The PDK used here is ASAP7 with modified .lib files: the timing, capacitance and power values were changed, while the .lef, .gds and wire RC files are unchanged. All results below are for the modified .lib, and differ from what the original PDK gives.

===== src/rtl/clstr_mem_arb.sv =====
// clstr_mem_arb: round-robin merge of client cluster fetches onto the
// cluster memory stream, with an in-order source FIFO to route responses.
module clstr_mem_arb #(
    parameter int NUM_CLIENTS       = 4,
    parameter int RID_WIDTH         = 8,
    parameter int CLUSTER_IDX_WIDTH = 16,
    parameter int CLUSTER_WIDTH     = 256,
    parameter int SRC_FIFO_DEPTH    = 8
) (
    input  logic                                                  clk,
    input  logic                                                  arst_n,
    input  logic [NUM_CLIENTS-1:0]                                cl_req_empty_n,
    output logic [NUM_CLIENTS-1:0]                                cl_req_read,
    input  logic [NUM_CLIENTS*(CLUSTER_IDX_WIDTH+RID_WIDTH)-1:0]  cl_req_dout,
    input  logic [NUM_CLIENTS-1:0]                                cl_resp_full_n,
    output logic [NUM_CLIENTS-1:0]                                cl_resp_write,
    output logic [CLUSTER_WIDTH+RID_WIDTH-1:0]                    cl_resp_din,
    input  logic                                                  clstr_mem_req_stream_full_n,
    output logic                                                  clstr_mem_req_stream_write,
    output logic [CLUSTER_IDX_WIDTH+RID_WIDTH-1:0]                clstr_mem_req_stream_din,
    input  logic                                                  clstr_mem_resp_stream_empty_n,
    output logic                                                  clstr_mem_resp_stream_read,
    input  logic [CLUSTER_WIDTH+RID_WIDTH-1:0]                    clstr_mem_resp_stream_dout,
    output logic [$clog2(SRC_FIFO_DEPTH+1)-1:0]                   outstanding,
    output logic                                                  orphan_err
);

    localparam int RW = CLUSTER_IDX_WIDTH + RID_WIDTH;
    localparam int SW = (NUM_CLIENTS > 1) ? $clog2(NUM_CLIENTS) : 1;
    localparam int PW = (SRC_FIFO_DEPTH > 1) ? $clog2(SRC_FIFO_DEPTH) : 1;
    localparam int OW = $clog2(SRC_FIFO_DEPTH + 1);
    localparam logic [OW-1:0] DEPTH_C = OW'(SRC_FIFO_DEPTH);
    localparam logic [SW-1:0] LAST_C  = SW'(NUM_CLIENTS - 1);

    logic [SW-1:0] rr_ptr;
    logic [SW-1:0] gnt;
    logic          gnt_vld;
    logic [SW-1:0] head;
    logic [PW-1:0] wr_ptr;
    logic [PW-1:0] rd_ptr;
    logic [SW-1:0] src_mem [SRC_FIFO_DEPTH];
    logic          fifo_empty;
    logic          fifo_full;
    logic          issue;
    logic          deliver;
    logic          orphan;

    always_comb begin : arb
        int          k;
        logic [SW-1:0] cand;
        k       = 0;
        cand    = '0;
        gnt     = rr_ptr;
        gnt_vld = 1'b0;
        for (int i = 0; i < NUM_CLIENTS; i++) begin
            k    = (int'(rr_ptr) + i) % NUM_CLIENTS;
            cand = SW'(k);
            if (!gnt_vld && cl_req_empty_n[cand]) begin
                gnt     = cand;
                gnt_vld = 1'b1;
            end
        end
    end

    assign fifo_empty = (outstanding == '0);
    assign fifo_full  = (outstanding == DEPTH_C);
    assign head       = src_mem[rd_ptr];

    // Reset gates every handshake so nothing moves while arst_n is low.
    assign issue   = arst_n & gnt_vld & clstr_mem_req_stream_full_n & ~fifo_full;
    assign deliver = arst_n & clstr_mem_resp_stream_empty_n & ~fifo_empty
                   & cl_resp_full_n[head];
    assign orphan  = arst_n & clstr_mem_resp_stream_empty_n & fifo_empty;

    always_comb begin
        cl_req_read   = '0;
        cl_resp_write = '0;
        if (issue) cl_req_read[gnt] = 1'b1;
        if (deliver) cl_resp_write[head] = 1'b1;
    end

    assign clstr_mem_req_stream_write = issue;
    assign clstr_mem_req_stream_din   = cl_req_dout[gnt*RW +: RW];
    assign clstr_mem_resp_stream_read = deliver | orphan;
    assign cl_resp_din                = clstr_mem_resp_stream_dout;

    always_ff @(posedge clk or negedge arst_n) begin
        if (!arst_n) begin
            rr_ptr      <= '0;
            wr_ptr      <= '0;
            rd_ptr      <= '0;
            outstanding <= '0;
            orphan_err  <= 1'b0;
        end else begin
            if (issue) begin
                rr_ptr <= (gnt == LAST_C) ? '0 : gnt + 1'b1;
                wr_ptr <= wr_ptr + 1'b1;
            end
            if (deliver) rd_ptr <= rd_ptr + 1'b1;
            if (issue && !deliver) outstanding <= outstanding + 1'b1;
            else if (!issue && deliver) outstanding <= outstanding - 1'b1;
            if (orphan) orphan_err <= 1'b1;
        end
    end

    // Source IDs need no reset: only entries below outstanding are read.
    always_ff @(posedge clk) begin
        if (issue) src_mem[wr_ptr] <= gnt;
    end

endmodule


===== config.mk =====
export PLATFORM = asap7
export DESIGN_NAME = clstr_mem_arb
export DESIGN_NICKNAME = d
export VERILOG_FILES = /design/src/rtl/clstr_mem_arb.sv
export SDC_FILE = /design/constraint.sdc
export NUM_CORES = 1
export LEC_CHECK = 0
export ABC_AREA = 1
export BUFFER_PORTS_ARGS = -buffer_cell BUFx3_ASAP7_75t_R
export CAP_MARGIN = 20
export CORE_AREA = 1 1 22 22.2
export CORNER = TC
export DETAILED_ROUTE_END_ITERATION = 6
export DIE_AREA = 0 0 23 23.2
export HOLD_SLACK_MARGIN = 10.0
export PLACE_DENSITY = 0.45
export SYNTH_ARGS = -nofsm -noshare
export SYNTH_HDL_FRONTEND = slang
export SYNTH_SLANG_ARGS = --single-unit
export TC_NLDM_LIB_FILES = /design/modified/asap7sc7p5t_AO_RVT_TT_nldm_211120.lib /design/modified/asap7sc7p5t_INVBUF_RVT_TT_nldm_220122.lib /design/modified/asap7sc7p5t_OA_RVT_TT_nldm_211120.lib /design/modified/asap7sc7p5t_SIMPLE_RVT_TT_nldm_211120.lib /design/modified/asap7sc7p5t_SEQ_RVT_TT_nldm_220123.lib

===== constraint.sdc =====
# times in ps, capacitances in fF
create_clock -name clk -period 550 [get_ports clk]
set_clock_uncertainty 5 [all_clocks]
set_input_delay 55 -clock clk [delete_from_list [all_inputs] [get_ports clk]]
set_output_delay 55 -clock clk [all_outputs]
set_load 0.5 [all_outputs]

===== asap7_excerpts/config.mk =====
# Some lines of asap7/config.mk
# The design's config.mk overrides what is set with ?=.
export DONT_USE_CELLS          = *x1p*_ASAP7* *xp*_ASAP7*
export DONT_USE_CELLS          += SDF* ICG*
export IO_PLACER_H             ?= M4
export IO_PLACER_V             ?= M5
export PLACE_DENSITY ?= 0.60
export MIN_ROUTING_LAYER       ?= M2
export MIN_CLK_ROUTING_LAYER   ?= M4
export MAX_ROUTING_LAYER       ?= M7

===== asap7_excerpts/tech.lef =====
# Some lines of asap7/lef/asap7_tech_1x_201209.lef
LAYER M1
  TYPE ROUTING ;
  DIRECTION VERTICAL ;
  PITCH 0.036 ;
  WIDTH 0.018 ;
END M1
LAYER M2
  TYPE ROUTING ;
  DIRECTION HORIZONTAL ;
  WIDTH 0.018 ;
  PITCH 0.045 0.036 ;
END M2
LAYER M3
  TYPE ROUTING ;
  DIRECTION VERTICAL ;
  PITCH 0.036 ;
  WIDTH 0.018 ;
END M3
LAYER M4
  TYPE ROUTING ;
  DIRECTION HORIZONTAL ;
  PITCH 0.048 ;
  WIDTH 0.024 ;
END M4
LAYER M5
  TYPE ROUTING ;
  DIRECTION VERTICAL ;
  PITCH 0.048 ;
  WIDTH 0.024 ;
END M5
LAYER M6
  TYPE ROUTING ;
  DIRECTION HORIZONTAL ;
  PITCH 0.064 ;
  WIDTH 0.032 ;
END M6
LAYER M7
  TYPE ROUTING ;
  DIRECTION VERTICAL ;
  PITCH 0.064 ;
  WIDTH 0.032 ;
  TYPE ROUTING ;
  DIRECTION VERTICAL ;
END M7
# Some lines of asap7/lef/asap7sc7p5t_28_R_1x_220121a.lef
SITE asap7sc7p5t
  CLASS CORE ;
  SIZE 0.054 BY 0.270 ;
END asap7sc7p5t

===== asap7_excerpts/setRC.tcl =====
# Some lines of asap7/setRC.tcl
# kohm/um and fF/um, for estimates until the routed wires are extracted.
set_layer_rc -layer M2 -resistance 4.62311E-02 -capacitance 1.84542E-01
set_layer_rc -layer M3 -resistance 3.63251E-02 -capacitance 1.53955E-01
set_layer_rc -layer M4 -resistance 2.03083E-02 -capacitance 1.89434E-01
set_layer_rc -layer M5 -resistance 1.93005E-02 -capacitance 1.71593E-01
set_layer_rc -layer M6 -resistance 1.18619E-02 -capacitance 1.76146E-01
set_layer_rc -layer M7 -resistance 1.25311E-02 -capacitance 1.47030E-01
set_wire_rc -signal -resistance 3.23151E-02 -capacitance 1.73323E-01
set_wire_rc -clock -resistance 5.13971E-02 -capacitance 1.44549E-01

===== asap7_excerpts/modified/cells.lib =====
/* modified .lib (not the original values) */
/* Excerpt of the modified library that the flow read. It holds, for a selection of cell families,
   the type with the most total area after synthesis. Some cells of the worst setup path after
   synthesis are included. Some of that path's arcs have their delay table, with only the index
   points near the path's slews and loads. Of an arc's conditions, only those that set its delay on
   the path are kept. The other tables are samples, cut to their first index points. All files have
   the units and conditions of the first. Everything else is left out. */
/* /design/modified/asap7sc7p5t_AO_RVT_TT_nldm_211120.lib (modified) */
library (asap7sc7p5t_AO_RVT_TT_nldm_211120) {
  delay_model : table_lookup;
  capacitive_load_unit (1,ff);
  leakage_power_unit : "1pW";
  time_unit : "1ps";
  voltage_unit : "1V";
  nom_voltage : 0.7;
  lu_table_template (delay_template_7x7_x1) {
    variable_1 : input_net_transition;
    variable_2 : total_output_net_capacitance;
  }
  power_lut_template (power_template_7x7_x1) {
    variable_1 : input_transition_time;
    variable_2 : total_output_net_capacitance;
  }
  cell (AOI21x1_ASAP7_75t_R) {
    area : 0.11664;
    leakage_power () {
      value : 67.2883;
    }
    pin (Y) {
      direction : output;
      function : "(!A1 * !B) + (!A2 * !B)";
      timing () {
        related_pin : "B";
        timing_sense : negative_unate;
        timing_type : combinational;
        when : "(A1 * !A2)";
        cell_rise (delay_template_7x7_x1) {
          index_1 ("20, 40, 80");
          index_2 ("1.44, 2.88, 5.76");
          values ( \
            "14.6969, 19.3267, 28.553", \
            "19.0997, 24.6713, 34.0345", \
            "24.9146, 32.4207, 44.4" \
          );
        }
      }
      internal_power () {
        related_pin : "B";
        when : "(!A1 * !A2)";
        rise_power (power_template_7x7_x1) {
          index_1 ("5, 10, 20");
          index_2 ("0.36, 0.72");
          values ( \
            "0.190243, 0.193203", \
            "0.185934, 0.189616", \
            "0.185737, 0.185692" \
          );
        }
      }
    }
    pin (A1) {
      direction : input;
      capacitance : 1.1459;
    }
    pin (A2) {
      direction : input;
      capacitance : 0.992188;
    }
    pin (B) {
      direction : input;
      capacitance : 1.1684;
    }
  }
}
/* /design/modified/asap7sc7p5t_INVBUF_RVT_TT_nldm_220122.lib (modified) */
library (asap7sc7p5t_INVBUF_RVT_TT_nldm_211120) {
  lu_table_template (delay_template_7x7_x1) {
    variable_1 : input_net_transition;
    variable_2 : total_output_net_capacitance;
  }
  power_lut_template (power_template_7x7_x1) {
    variable_1 : input_transition_time;
    variable_2 : total_output_net_capacitance;
  }
  cell (BUFx2_ASAP7_75t_R) {
    area : 0.0729;
    leakage_power () {
      value : 137.79;
    }
    pin (Y) {
      direction : output;
      function : "A";
      timing () {
        related_pin : "A";
        timing_sense : positive_unate;
        timing_type : combinational;
        cell_fall (delay_template_7x7_x1) {
          index_1 ("20, 40, 80");
          index_2 ("5.76, 11.52");
          values ( \
            "38.4186, 50.1554", \
            "46.4468, 58.1081", \
            "57.721, 69.5081" \
          );
        }
      }
      internal_power () {
        related_pin : "A";
        rise_power (power_template_7x7_x1) {
          index_1 ("5, 10, 20");
          index_2 ("1.44, 2.88");
          values ( \
            "0.106014, 0.111083", \
            "0.10379, 0.108439", \
            "0.0991622, 0.10213" \
          );
        }
      }
    }
    pin (A) {
      direction : input;
      capacitance : 0.475508;
    }
  }
  cell (INVx1_ASAP7_75t_R) {
    area : 0.04374;
    leakage_power () {
      value : 55.2515;
    }
    pin (Y) {
      direction : output;
      function : "!A";
      timing () {
        related_pin : "A";
        timing_sense : negative_unate;
        timing_type : combinational;
        cell_fall (delay_template_7x7_x1) {
          index_1 ("10, 20, 40, 80, 160");
          index_2 ("0.72, 1.44, 2.88, 5.76");
          values ( \
            "8.56145, 11.2772, 16.4688, 26.8056", \
            "11.2178, 14.8455, 20.4259, 30.7437", \
            "14.7286, 19.7831, 27.2874, 38.9044", \
            "19.2668, 26.3269, 36.8482, 52.3282", \
            "24.9955, 34.6752, 49.2457, 70.7384" \
          );
        }
      }
    }
    pin (A) {
      direction : input;
      capacitance : 0.626127;
    }
  }
}
/* /design/modified/asap7sc7p5t_OA_RVT_TT_nldm_211120.lib (modified) */
library (asap7sc7p5t_OA_RVT_TT_nldm_211120) {
  lu_table_template (delay_template_7x7_x1) {
    variable_1 : input_net_transition;
    variable_2 : total_output_net_capacitance;
  }
  power_lut_template (power_template_7x7_x1) {
    variable_1 : input_transition_time;
    variable_2 : total_output_net_capacitance;
  }
  cell (OAI21x1_ASAP7_75t_R) {
    area : 0.11664;
    leakage_power () {
      value : 102.262;
    }
    pin (Y) {
      direction : output;
      function : "(!A1 * !A2) + (!B)";
      timing () {
        related_pin : "A1";
        timing_sense : negative_unate;
        timing_type : combinational;
        cell_rise (delay_template_7x7_x1) {
          index_1 ("10, 20, 40, 80, 160");
          index_2 ("0.72, 1.44, 2.88, 5.76, 11.52");
          values ( \
            "10.0713, 12.518, 17.3557, 26.8347, 45.824", \
            "12.7459, 15.3195, 20.1742, 29.6407, 48.5466", \
            "16.5691, 19.9661, 25.7482, 35.4471, 54.1827", \
            "21.7952, 26.2613, 33.9621, 46.2723, 65.8197", \
            "28.9112, 34.8746, 45.1336, 61.3491, 87.074" \
          );
        }
      }
      internal_power () {
        related_pin : "B";
        when : "(!A1 * A2)";
        rise_power (power_template_7x7_x1) {
          index_1 ("5, 10");
          index_2 ("0.72, 1.44, 2.88");
          values ( \
            "0.272013, 0.274934, 0.279629", \
            "0.26409, 0.269381, 0.271304" \
          );
        }
      }
    }
    pin (A1) {
      direction : input;
      capacitance : 1.21252;
    }
    pin (A2) {
      direction : input;
      capacitance : 1.03822;
    }
    pin (B) {
      direction : input;
      capacitance : 1.36325;
    }
  }
}
/* /design/modified/asap7sc7p5t_SIMPLE_RVT_TT_nldm_211120.lib (modified) */
library (asap7sc7p5t_SIMPLE_RVT_TT_nldm_211120) {
  lu_table_template (delay_template_7x7_x1) {
    variable_1 : input_net_transition;
    variable_2 : total_output_net_capacitance;
  }
  cell (AND2x2_ASAP7_75t_R) {
    area : 0.08748;
    leakage_power () {
      value : 74.893;
    }
    pin (Y) {
      direction : output;
      function : "(A * B)";
      timing () {
        related_pin : "B";
        timing_sense : positive_unate;
        timing_type : combinational;
        cell_rise (delay_template_7x7_x1) {
          index_1 ("20, 40, 80, 160");
          index_2 ("1.44, 2.88");
          values ( \
            "22.1629, 25.4554", \
            "26.8508, 30.2237", \
            "33.0513, 36.461", \
            "41.2028, 44.8001" \
          );
        }
      }
    }
    pin (A) {
      direction : input;
      capacitance : 0.526825;
    }
    pin (B) {
      direction : input;
      capacitance : 0.573691;
    }
  }
  cell (FAx1_ASAP7_75t_R) {
    area : 0.20412;
    leakage_power () {
      value : 186.726;
    }
    pin (CON) {
      direction : output;
      function : "(!A * !B) + (!A * !CI) + (!B * !CI)";
      timing () {
        related_pin : "CI";
        timing_sense : negative_unate;
        timing_type : combinational;
        when : "(!A * B)";
        cell_rise (delay_template_7x7_x1) {
          index_1 ("10, 20");
          index_2 ("0.72, 1.44, 2.88, 5.76");
          values ( \
            "24.4882, 31.5707, 45.5159, 73.3753", \
            "28.1702, 35.359, 49.2852, 77.0955" \
          );
        }
      }
    }
    pin (SN) {
      direction : output;
      function : "(A * B * !CI) + (A * !B * CI) + (!A * B * CI) + (!A * !B * !CI)";
    }
    pin (A) {
      direction : input;
      capacitance : 1.60772;
    }
    pin (B) {
      direction : input;
      capacitance : 1.7571;
    }
    pin (CI) {
      direction : input;
      capacitance : 1.31512;
    }
  }
  cell (NAND2x1_ASAP7_75t_R) {
    area : 0.08748;
    leakage_power () {
      value : 51.0919;
    }
    pin (Y) {
      direction : output;
      function : "(!A) + (!B)";
      timing () {
        related_pin : "A";
        timing_sense : negative_unate;
        timing_type : combinational;
        cell_rise (delay_template_7x7_x1) {
          index_1 ("5, 10, 20");
          index_2 ("0.72, 1.44");
          values ( \
            "14.1129, 18.1442", \
            "16.4458, 20.6094", \
            "21.421, 25.5061" \
          );
        }
      }
    }
    pin (A) {
      direction : input;
      capacitance : 1.0892;
    }
    pin (B) {
      direction : input;
      capacitance : 1.08936;
    }
  }
  cell (NOR2x1_ASAP7_75t_R) {
    area : 0.08748;
    leakage_power () {
      value : 45.1345;
    }
    pin (Y) {
      direction : output;
      function : "(!A * !B)";
      timing () {
        related_pin : "A";
        timing_sense : negative_unate;
        timing_type : combinational;
        cell_rise (delay_template_7x7_x1) {
          index_1 ("5, 10, 20");
          index_2 ("0.72, 1.44, 2.88");
          values ( \
            "15.0038, 19.5394, 28.4746", \
            "17.4345, 22.0059, 30.9876", \
            "21.2938, 26.3806, 35.4105" \
          );
        }
      }
    }
    pin (A) {
      direction : input;
      capacitance : 1.01137;
    }
    pin (B) {
      direction : input;
      capacitance : 1.02735;
    }
  }
  cell (TIEHIx1_ASAP7_75t_R) {
    area : 0.04374;
    leakage_power () {
      value : 0.903138;
    }
    pin (H) {
      direction : output;
      function : "1";
    }
  }
  cell (XOR2x2_ASAP7_75t_R) {
    area : 0.16038;
    leakage_power () {
      value : 198.615;
    }
    pin (Y) {
      direction : output;
      function : "(A * !B) + (!A * B)";
      timing () {
        related_pin : "A";
        timing_sense : positive_unate;
        timing_type : combinational;
        when : "!B";
        cell_rise (delay_template_7x7_x1) {
          index_1 ("5, 10, 20");
          index_2 ("1.44, 2.88");
          values ( \
            "26.205, 30.6492", \
            "27.5773, 32.0185", \
            "30.1218, 34.5423" \
          );
        }
      }
    }
    pin (A) {
      direction : input;
      capacitance : 0.95767;
    }
    pin (B) {
      direction : input;
      capacitance : 1.01091;
    }
  }
}
/* /design/modified/asap7sc7p5t_SEQ_RVT_TT_nldm_220123.lib (modified) */
library (asap7sc7p5t_SEQ_RVT_TT_nldm_220123) {
  lu_table_template (delay_template_7x7) {
    variable_1 : input_net_transition;
    variable_2 : total_output_net_capacitance;
  }
  cell (DFFASRHQNx1_ASAP7_75t_R) {
    area : 0.37908;
    leakage_power () {
      value : 219.302;
    }
    pin (QN) {
      direction : output;
      function : "IQN";
      timing () {
        related_pin : "CLK";
        timing_sense : non_unate;
        timing_type : rising_edge;
        cell_rise (delay_template_7x7) {
          index_1 ("5, 10");
          index_2 ("2.88, 5.76");
          values ( \
            "91.0022, 110.752", \
            "93.4226, 113.174" \
          );
        }
      }
    }
    pin (CLK) {
      direction : input;
      capacitance : 0.499931;
    }
    pin (D) {
      direction : input;
      capacitance : 0.606613;
    }
    pin (RESETN) {
      direction : input;
      capacitance : 0.798973;
    }
    pin (SETN) {
      direction : input;
      capacitance : 1.16581;
    }
    ff (IQN,IQNN) {
      clear : "!SETN";
      clocked_on : "CLK";
      next_state : "!D";
      preset : "!RESETN";
    }
  }
}

Results with the modified .lib:
# The excerpt's cells in the synthesized netlist
[synth_cells_by_type]
columns = ["lib_cell", "n", "area_um2"]
rows = [
  ["BUFx2", 273, 19.902],
  ["OAI21x1", 119, 13.880],
  ["AOI21x1", 72, 8.398],
  ["DFFASRHQNx1", 13, 4.928],
  ["AND2x2", 47, 4.112],
  ["INVx1", 80, 3.499],
  ["NAND2x1", 33, 2.887],
  ["NOR2x1", 16, 1.400],
  ["XOR2x2", 7, 1.123],
  ["FAx1", 1, 0.204],
  ["TIEHIx1", 1, 0.044],
  ["other types (22)", 105, 14.536],
  ["total", 767, 74.912],
]

# Cell delays on the worst setup path before layout
# Ideal clock, no wire load.
[synth_launch]
path_type = "flip-flop to flip-flop"
launch_clk_at_ps = 0.0
[synth_arcs]
columns = ["lib_cell", "pins", "edge_in_out", "in_slew_ps", "load_cap_fF", "arc_delay_ps"]
rows = [
  ["DFFASRHQNx1", "CLK to QN", "rise to rise", 0.0, 2.93, 88.9],
  ["INVx1", "A to Y", "rise to fall", 55.6, 3.38, 33.3],
  ["BUFx2", "A to Y", "fall to fall", 38.3, 10.48, 55.3],
  ["AOI21x1", "B to Y", "fall to rise", 47.3, 2.00, 22.5],
  ["AOI211x1", "A2 to Y", "rise to fall", 26.9, 4.47, 35.7],
  ["OAI21x1", "A1 to Y", "fall to rise", 55.7, 0.99, 20.1],
  ["AOI21x1", "A2 to Y", "rise to fall", 23.0, 1.20, 10.7],
  ["OAI21x1", "A1 to Y", "fall to rise", 13.2, 6.42, 29.9],
  ["AND2x2", "B to Y", "rise to rise", 52.7, 1.63, 29.3],
  ["INVx1", "A to Y", "rise to fall", 12.9, 1.32, 11.8],
  ["FAx1", "CI to CON", "fall to rise", 13.4, 1.81, 36.4],
  ["INVx1", "A to Y", "rise to fall", 65.7, 1.18, 21.7],
  ["AND3x1", "C to Y", "fall to fall", 24.5, 1.20, 21.6],
  ["OAI21x1", "A1 to Y", "fall to rise", 11.1, 0.53, 9.7],
  ["AND2x2", "A to Y", "rise to rise", 11.3, 0.61, 17.5],
]
[synth_path_end]
arrival_time_ps = 444.4
required_ps = 518.9
setup_slack_ps = 74.5

Results with the modified .lib:
==> out/results.txt <==
Total Die Area: 533.6 um^2
Crit path cell chain: XNOR2x2 > BUFx3 > NOR2x2 > AO21x2 > BUFx3 > AOI211x1 > BUFx6f > BUFx6f > INVx5 > AOI21x1 > OAI21x1 > OAI21x1 > BUFx3
Hold depth: 4
Layout Utilization: 0.1776
# rows: 78
Most common cell after layout, fill and taps aside: BUFx3
Delay-heaviest family, CP: buffers and inverters
Crit path top cell by count: BUFx3
CP Max Fanout: 12
Core ar.: 441.2 um^2
Dpl hpwl: 2162 um
Fin crit period: 546.5 ps
Layout cell share with drive strength beyond 1: 0.4163
Worst-Margin Slew: 114.8 ps
Post-synthesis cell area: 74.91 um^2
Total GRT Usage: 0.05598
Remaining antenna violation count: 0
Most frequent cells in the layout: 168 x BUFx3, 119 x OAI21x1, 79 x INVx1
Final hold violation count: 0
Reg2Reg Depth: 13
Final instance count without filler cells: 843
Die X: 23 um
Sequential-to-total area share from yosys stat: 0.1281
Starting density of the core: 0.1698
Hold_ws: 20.27 ps
Crit path buf inv count: 6
Setup ws final: 3.546 ps
DR vias/cell: 6.571
First-pass DRT Iterations: 2
Hold-critical path endpoint: orphan_err
DR WL/cell: 3.145 um
Die H: 23.20 um
Crit path max-delay cell type: DFFASRHQNx1
Post-Place Cells: 802
Critical path class: flip-flop to output pin
Setup-failing EPs final: 0
DRT iter0 DRCs: 57
R2r setup slk: 49 ps
Area Growth Syn to Fin: 4.593%
H-tree levels: 2
Clock buffer depth: 2
Clk pin slew, worst setup/hold paths: 24 ps
Worst hold start: clstr_mem_resp_stream_empty_n
FMAX: 1.830 GHz
First-pass GRT wire length: 3546 um
Via Count: 5539
Max Slew Vio Count: 0
Gr ovfl total: 0
Vias in the first global route: 5293
Class of the worst hold path: input pin to flip-flop
Ys Warns: 1
Pre-CTS setup slack: 51.24 ps
Data required, critical path: 490 ps
Critical Path Max Stage Delay: 96 ps
Cell variety after synth: 33
Root Buffer: BUFx4
IO Count: 675
I/O Buffers: 146
Critical path arrival: 486 ps
Clock Sinks: 29
Reg area: 9.594 um^2
Synthesized flop and latch total: 29
Worst Setup Start Kind: flip-flop
Nets: 1059
Pin count of the biggest net entering global routing: 27
Outcome: complete, no violations
FF-to-FF Start: rr_ptr[0]
Number of remaining DRC errors: 0
FF-to-FF End: src_mem[0][0]
Final wirelength: 2651 um
Global placement routability congestion: 0.5403
CTS tree: built
Post-Syn Instances: 767
Max-Cap Viols: 0
Worst-Skew Late Latency: 66 ps
Ant diodes: 0
Area of the multi-input gates: 39.06 um^2
Fin crit share: 0.9936
Crit end category: output pin
Syn avg cell area: 0.09767 um^2
RSZ-0062 raised after global routing: true
Filler Cells Inserted: 1877
TritonCTS Buffers: 5
Relative max-transition margin: 0.6412
-- routing by layer --
metal | up-vias | part of all wire | track usage | wire length [um]
M4 | 471 | 0.16 | 0.04368 | 423
M1 | 1998 | - | - | -
M7 | - | 0.0053 | 0.002649 | 14
M5 | 136 | 0.14 | 0.04201 | 368
M6 | 10 | 0.032 | 0.02204 | 86
M2 | 2619 | 0.30 | 0.09557 | 794
M3 | 305 | 0.36 | 0.08689 | 964
-- worst register-to-register path, stage delays in order (launching register included) --
cell and delay [ps]:
DFFASRHQNx1 98, BUFx3 43, NAND2x1 23, OA21x2 28
NOR2x2 21, AO21x2 27, BUFx3 27, INVx1 20
AOI21x1 18, BUFx3 45, NAND2x1 32, NOR2x1 52
NAND2x1 41, OAI21x1 14
-- metrics by stage --
stage               instance area (um^2)  setup TNS (ps)
finish                             78.35               0
global route                       78.35          -226.0
CTS                                75.17          -3.809
detailed placement                 72.13               0
global placement                   72.13               0
floorplan                          75.44               0
-- what timing repair did --
| action | CTS | global route |
|---|---|---|
| gates resized for setup | 26 | 34 |
| pin swaps | 1 | 11 |
| gates cloned | 4 | 9 |
| hold buffers | 2 | 0 |
| setup endpoints to repair | 28 | 28 |
| endpoints found under the hold margin | 13 | 0 |
| setup buffers | 6 | 13 |
-- flip-flops by register name, indices dropped and copies added (netlist names) --
register	count
orphan_err	1
src_mem	16
rd_ptr	3
wr_ptr	3
rr_ptr	2
outstanding	4
-- how the worst max path moves through the flow --
stage / from / end / depth (start not counted)
final: rr_ptr[0] / clstr_mem_req_stream_din[3] / 13
after global routing: rr_ptr[0] / clstr_mem_req_stream_din[0] / 14
after CTS: rr_ptr[0] / clstr_mem_req_stream_din[1] / 13
after detailed placement: rr_ptr[0] / clstr_mem_req_stream_din[23] / 12
after global placement: rr_ptr[0] / clstr_mem_req_stream_din[23] / 12
after floorplan: rd_ptr[1] / outstanding[2] / 14
-- cell families after synthesis --
group,after synthesis,share of synthesized area
buffers and inverters,385,0.3550
AO/OA/AOI/OAI,227,0.3581
AND/OR/NAND/NOR,116,0.1384
flip-flops,29,0.1281
XOR/XNOR,8,0.01713
adder cells (fa/ha/maj),1,0.002725
other,1,0.0005839
-- cells in the mapped netlist (all sizes together) --
library cell    n  share of area
AOI21          72           0.11
XNOR2           1         0.0021
AND3           15          0.018
TIEHI           1        0.00058
FA              1         0.0027
AOI22           2         0.0039
XOR2            7          0.015
OAI21         119           0.19
INV            86          0.053
AO31            3         0.0093
OA21            2         0.0027
DFFASRHQN      13          0.066
NOR2           17          0.021
AOI211          7          0.016
DFFHQN         16          0.062
BUF           299           0.30
AND4            2         0.0027
OA211           2         0.0031
NAND2          35          0.042
AO211           1         0.0031
AO21           19          0.022
AND2           47          0.055
-- layout make-up --
type / count / area share
clock buffers: 8 / 0.01079
inverters: 86 / 0.05285
multi-input cells: 352 / 0.4985
flip-flops and latches: 29 / 0.1224
well taps: 156 / 0.05806
tie cells: 13 / 0.007257
repair buffers: 194 / 0.2419
repair inverters: 5 / 0.008188
Power is not shown: default switching activity piles up to over one toggle a cycle in this logic, so the estimate is an artifact.
